--- src/rtl/transposer_pingpong_if.sv ---
// rtl/transposer_pingpong_if.sv - row-in / column-out handshake bundle; stats ports under TRANSPOSER_STATS_EN
interface transposer_pingpong_if #(
  parameter int DIM = 16,
  parameter int W   = 8
);
  logic               io_inRow_valid;
  logic [DIM*W-1:0]   io_inRow_bits;
  logic               io_inRow_ready;
  logic               io_outCol_valid;
  logic [DIM*W-1:0]   io_outCol_bits;
  logic               io_outCol_ready;
`ifdef TRANSPOSER_STATS_EN
  logic [31:0]        io_stat_mats;
  logic [31:0]        io_stat_stalls;
`endif

  modport master (
    output io_inRow_valid,
    output io_inRow_bits,
    input  io_inRow_ready,
    input  io_outCol_valid,
    input  io_outCol_bits,
    output io_outCol_ready
`ifdef TRANSPOSER_STATS_EN
    , input io_stat_mats
    , input io_stat_stalls
`endif
  );

  modport slave (
    input  io_inRow_valid,
    input  io_inRow_bits,
    output io_inRow_ready,
    output io_outCol_valid,
    output io_outCol_bits,
    input  io_outCol_ready
`ifdef TRANSPOSER_STATS_EN
    , output io_stat_mats
    , output io_stat_stalls
`endif
  );
endinterface

--- src/rtl/transposer_pingpong.sv ---
// rtl/transposer_pingpong.sv - ping-pong DIM x DIM matrix transposer; optional counters under TRANSPOSER_STATS_EN
module transposer_pingpong #(
  parameter int DIM = 16,
  parameter int W   = 8
) (
  input  logic                  clock,
  input  logic                  reset,
  transposer_pingpong_if.slave  io
);
  localparam int AW = (DIM > 1) ? $clog2(DIM) : 1;
  localparam logic [AW-1:0] LAST = AW'(DIM - 1);

  // Two banks of DIM rows; contents are never reset, only the full flags are.
  logic [W-1:0]  mem [2][DIM][DIM];
  logic [1:0]    full;
  logic          wr_bank;
  logic          rd_bank;
  logic [AW-1:0] wr_row;
  logic [AW-1:0] rd_col;

  logic          in_fire;
  logic          out_fire;
  logic          wr_last;
  logic          rd_last;
  logic [1:0]    set_full;
  logic [1:0]    clr_full;

  // Ready and valid come from registered flags only, so neither side sees a combinational path from the other.
  assign io.io_inRow_ready  = !full[wr_bank];
  assign io.io_outCol_valid = full[rd_bank];

  assign in_fire  = io.io_inRow_valid && !full[wr_bank];
  assign out_fire = full[rd_bank] && io.io_outCol_ready;
  assign wr_last  = in_fire && (wr_row == LAST);
  assign rd_last  = out_fire && (rd_col == LAST);

  // Per-bank set/clear requests for the full flags.
  always_comb begin
    set_full = '0;
    clr_full = '0;
    if (wr_last) set_full[wr_bank] = 1'b1;
    if (rd_last) clr_full[rd_bank] = 1'b1;
  end

  // Row storage: an accepted row lands in the current write bank at wr_row.
  always_ff @(posedge clock) begin
    if (in_fire) begin
      for (int i = 0; i < DIM; i++) begin
        mem[wr_bank][wr_row][i] <= io.io_inRow_bits[i*W +: W];
      end
    end
  end

  // Write/read pointers and bank full flags; a clear beats a set on the same bank.
  always_ff @(posedge clock) begin
    if (reset) begin
      full    <= '0;
      wr_bank <= 1'b0;
      rd_bank <= 1'b0;
      wr_row  <= '0;
      rd_col  <= '0;
    end else begin
      if (in_fire) begin
        if (wr_row == LAST) begin
          wr_row  <= '0;
          wr_bank <= ~wr_bank;
        end else begin
          wr_row <= wr_row + AW'(1);
        end
      end
      if (out_fire) begin
        if (rd_col == LAST) begin
          rd_col  <= '0;
          rd_bank <= ~rd_bank;
        end else begin
          rd_col <= rd_col + AW'(1);
        end
      end
      full <= (full | set_full) & ~clr_full;
    end
  end

  // Writer only fills a non-full bank and reader only drains a full one, so set and clear never collide.
  a_no_set_clr_same_bank: assert property (@(posedge clock) disable iff (reset) (set_full & clr_full) == 2'b00);

  // Column mux: element j of the output is row j, column rd_col of the read bank.
  always_comb begin
    io.io_outCol_bits = '0;
    for (int j = 0; j < DIM; j++) begin
      io.io_outCol_bits[j*W +: W] = mem[rd_bank][j][rd_col];
    end
  end

`ifdef TRANSPOSER_STATS_EN
  logic [31:0] stat_mats;
  logic [31:0] stat_stalls;

  assign io.io_stat_mats   = stat_mats;
  assign io.io_stat_stalls = stat_stalls;

  // Completed-matrix and upstream-stall counters, both free-running with wrap.
  always_ff @(posedge clock) begin
    if (reset) begin
      stat_mats   <= '0;
      stat_stalls <= '0;
    end else begin
      if (rd_last) stat_mats <= stat_mats + 32'd1;
      if (io.io_inRow_valid && full[wr_bank]) stat_stalls <= stat_stalls + 32'd1;
    end
  end
`endif

endmodule

--- src/flat_wrapper.sv ---
// flat-port wrapper written by rule: the top's interface ports become plain ports
module transposer_pingpong_flat 
#(
  parameter int DIM = 16,
  parameter int W   = 8
)
  (clock, reset, io_io_inRow_valid, io_io_inRow_bits, io_io_inRow_ready, io_io_outCol_valid, io_io_outCol_bits, io_io_outCol_ready);
  transposer_pingpong_if #(.DIM(DIM), .W(W)) io_i ();
  input  logic clock;
  input  logic reset;
  input wire logic [$bits(io_i.io_inRow_valid)-1:0] io_io_inRow_valid;
  input wire logic [$bits(io_i.io_inRow_bits)-1:0] io_io_inRow_bits;
  output wire logic [$bits(io_i.io_inRow_ready)-1:0] io_io_inRow_ready;
  output wire logic [$bits(io_i.io_outCol_valid)-1:0] io_io_outCol_valid;
  output wire logic [$bits(io_i.io_outCol_bits)-1:0] io_io_outCol_bits;
  input wire logic [$bits(io_i.io_outCol_ready)-1:0] io_io_outCol_ready;
  assign io_i.io_inRow_valid = io_io_inRow_valid;
  assign io_i.io_inRow_bits = io_io_inRow_bits;
  assign io_io_inRow_ready = io_i.io_inRow_ready;
  assign io_io_outCol_valid = io_i.io_outCol_valid;
  assign io_io_outCol_bits = io_i.io_outCol_bits;
  assign io_i.io_outCol_ready = io_io_outCol_ready;
  transposer_pingpong #(.DIM(DIM), .W(W)) u_core (.clock(clock), .reset(reset), .io(io_i));
endmodule
--- config.mk ---
export PLATFORM = ihp-sg13g2
export DESIGN_NAME = transposer_pingpong_flat
export DESIGN_NICKNAME = d
export VERILOG_FILES = /design/src/rtl/transposer_pingpong_if.sv /design/src/rtl/transposer_pingpong.sv /design/src/flat_wrapper.sv
export SDC_FILE = /design/constraint.sdc
export NUM_CORES = 2
export LEC_CHECK = 0
export ABC_CLOCK_PERIOD_IN_PS = 2680
export BUFFER_PORTS_ARGS = -buffer_cell sg13g2_buf_2
export CAP_MARGIN = 40
export CORE_MARGIN = 20
export CORE_UTILIZATION = 42
export CTS_CLUSTER_SIZE = 8
export DETAILED_ROUTE_END_ITERATION = 16
export PLACE_DENSITY = 0.57
export SLEW_MARGIN = 20
export SYNTH_ARGS = -nofsm -noshare
export SYNTH_HDL_FRONTEND = slang
export SYNTH_SLANG_ARGS = --single-unit
export TNS_END_PERCENT = 100
--- constraint.sdc ---
create_clock -name clock -period 2.68 [get_ports clock]
set_clock_uncertainty 0.05 [all_clocks]
set_input_delay 0.268 -clock clock [delete_from_list [all_inputs] [get_ports clock]]
set_output_delay 0.268 -clock clock [all_outputs]
set_load 0.02 [all_outputs]
==> qor.yml <==
placed_cell_area_um2: 391000
drv_fanout: 5
rsz0062_at_grt: "yes"
wl_metal3_um: 406000
cp_cell_sequence: "buf_16 -> buf_8 -> buf_16 -> buf_16 -> buf_8 -> buf_16 -> buf_1 -> mux2_1 -> o21ai_1 -> nor4_2 -> or4_2 -> buf_8"
dr.pass1.iters: 5
clock_latency_ns: 0.57
die-area_um2: 914000
rr_worst_depth: 8
syn_inst: 14600
clkTransAtPathRegs_ns: 0.02
cp.arrival_ns: 2.29
crit_family: "buffers and inverters"
layout.cells.non_filler: 21000
start_util: 0.423
grt_max_degree: 17
cts_tree: "built"
min_from: "u_core.mem[0][1706]$_DFFE_PP_"
worstMarginPinSlew_ns: 0.545
synth.cell_area_um2: 353000
crit_path_max_incr_delay_ns: 0.38
ant_nets: 0
ys_ff_latch: 4109
die_w_um: 956
fin_ws_ns: 0.0719
r2r_end: "u_core.mem[0][1625]$_DFFE_PP_"
power_density_nw_per_um2: 354
viasPerCell: 5.85
slew_headroom: 0.783
cts-root-buf: "buf_16"
nets: 21100
synth_warnings: 1
drv_cap: 0
endpoint_kind: "output pin"
h-tree-depth: 7
tap_cells: 0
wl_per_cell_um: 40.3
ys_types: 32
critPathBufInv: 8
nFillCells: 42900
p_leak_nw: 27700
track_usage: 0.116
status: "finished with violations"
seqCellArea_um2: 201000
critical_path_class: "reg2out"
first_global_vias: 134000
syn2layout_area_growth_pct: 27.0
routed_wl_um: 845000
wl_metal4_um: 11600
portBuffers: 261
grt_overflow: 0
worstPathMaxFanout: 7
hold_path.class: "reg2reg"
violations: "max-fanout violations"
final_common_cell: "mux2_1"
period_minus_slack_ns: 2.61
r2r_start: "u_core.wr_bank$_SDFFE_PP0P_"
final_cell_area_um2: 448000
grt_pass1_wl_um: 1180000
pin_count: 262
placed_cells: 19900
antenna_found_initial: 86
dieHeight_um: 956
finalSetupViolations: 0
core_area_um2: 834000
drc: 0
vdd_ir_drop_max_v: 0.00941
yosysTopAreaCellShare: 0.571
first_iter_violations: 5092
drive_gt1_frac: 0.131
dp_slack_ns: -0.0822
detailed_place_hpwl_um: 644000
start_kind: "flip-flop"
finalHoldViolCount: 0
synth.area.top_cells: "dfrbpq_1 57%, mux2_1 32%, nor2_1 3.2%"
multi_input_area_um2: 140000
finalCritPeriodShare: 0.973
numCtsBuffers: 711
clock-sinks: 4109
reg2reg_setup_slack_ns: 0.23
min_path_cells: 1
yosysSeqAreaShare: 0.571
crit_path_frequent_cell: "buf_16"
rows: 241
crit_path_top_delay_cell: "or4_2"
avgSynthCellArea_um2: 24.1
hold_end: "u_core.mem[0][1706]$_DFFE_PP_"
clockBufferDepth: 5
synth_area_leader_cell: "dfrbpq_1"
wl_metal2_um: 427000
num_vias: 123000
maxClockFrequency_mhz: 383
mostFrequentLayoutCells: "6,144 x mux2_1, 4,109 x tiehi, 4,104 x dfrbpq_1"
drv_slew: 0
gp_congestion: 0.469
worst_ep_required_time_ns: 2.36
## registers in the layout (all words and copies together) (netlist names), named ones only
name,flops
u_core.mem,4096
u_core.wr_row,4
u_core.rd_col,4
u_core.full,2
u_core.wr_bank,1
u_core.rd_bank,1
## worst max-delay path by stage
stage | from | to | slack [ns] | depth (start not counted)
after detailed placement | u_core.rd_col[0]$_SDFFE_PP0P_ | io_io_outCol_bits[92] | -0.08 | 10
after floorplan | u_core.wr_bank$_SDFFE_PP0P_ | u_core.mem[0][1552]$_DFFE_PP_ | 1.21 | 10
after global placement | u_core.rd_col[0]$_SDFFE_PP0P_ | io_io_outCol_bits[92] | -0.03 | 10
after CTS | flip-flop | io_io_outCol_bits[64] | -0.29 | 11
final | flip-flop | io_io_outCol_bits[76] | 0.07 | 12
after global routing | flip-flop | io_io_outCol_bits[70] | -0.32 | 10
## layer usage
layer / global-route usage / share of wire
Metal2: 0.259 / 0.51
Metal3: 0.206 / 0.48
Metal4: 0.00140 / 0.014
Metal5: 0 / 0.00094
## cells in the mapped netlist
library cell	instances
a21o_1	1
a21oi_1	1
a221oi_1	2
and2_1	2
and3_2	1
and4_1	1
buf_1	668
buf_16	2
buf_2	533
buf_4	291
buf_8	67
dfrbpq_1	4109
inv_1	8
inv_2	1
mux2_1	6146
nand2_1	4
nand2b_1	13
nand3_1	5
nand3b_1	3
nand4_1	1
nor2_1	1567
nor2b_1	3
nor3_1	4
nor4_1	512
nor4_2	2
o21ai_1	512
or2_1	3
or3_1	2
or4_1	131
tiehi	1
xnor2_1	5
xor2_1	4
## where the power goes
group	internal [mW]	switching (mW)
clock	38.8	19.8
sequential	89.2	1.64
combinational	5.12	4.24
total	133	25.6
## layout make-up
| cell class | count | area share |
|---|---|---|
| multi-input combinational | 8925 | 0.312 |
| timing repair buffer | 3096 | 0.0996 |
| tie | 4109 | 0.0666 |
| antenna | 13 | 0.000158 |
| inverter | 9 | 0.000113 |
| sequential | 4109 | 0.449 |
| clock buffer | 714 | 0.0723 |
## kinds of logic after synthesis
family                    count (synthesis)  synth area share
xor gates and xnor gates                  9          0.000371
buffers and inverters                  1570            0.0443
other                                     1         0.0000206
muxes                                  6146             0.316
AOI/OAI and AO/OA                       516            0.0133
and+or+nand+nor                        2254            0.0547
DFF                                    4109             0.571
## what timing repair did
| item | in CTS | in global routing |
|---|---|---|
| pin swaps | 236 | 336 |
| endpoints found under the setup margin | 128 | 128 |
| hold endpoints to repair | 1749 | 0 |
| hold buffers | 138 | 0 |
| gates resized for setup | 1682 | 704 |
| setup buffers | 68 | 217 |
## through the flow
stage          power, mW  TNS, ns  hold WS, ns  utilization
6_report             159        0        0.263        0.537
5_1_grt              163   -27.76      0.00390        0.537
4_1_cts              159   -18.31      0.00219        0.526
3_5_place_dp         100   -0.145        0.259        0.469
3_3_place_gp        99.9  -0.0276        0.258        0.469
2_1_floorplan       97.1        0        0.249            -
Note: power is estimated with default switching activity, not from simulation.
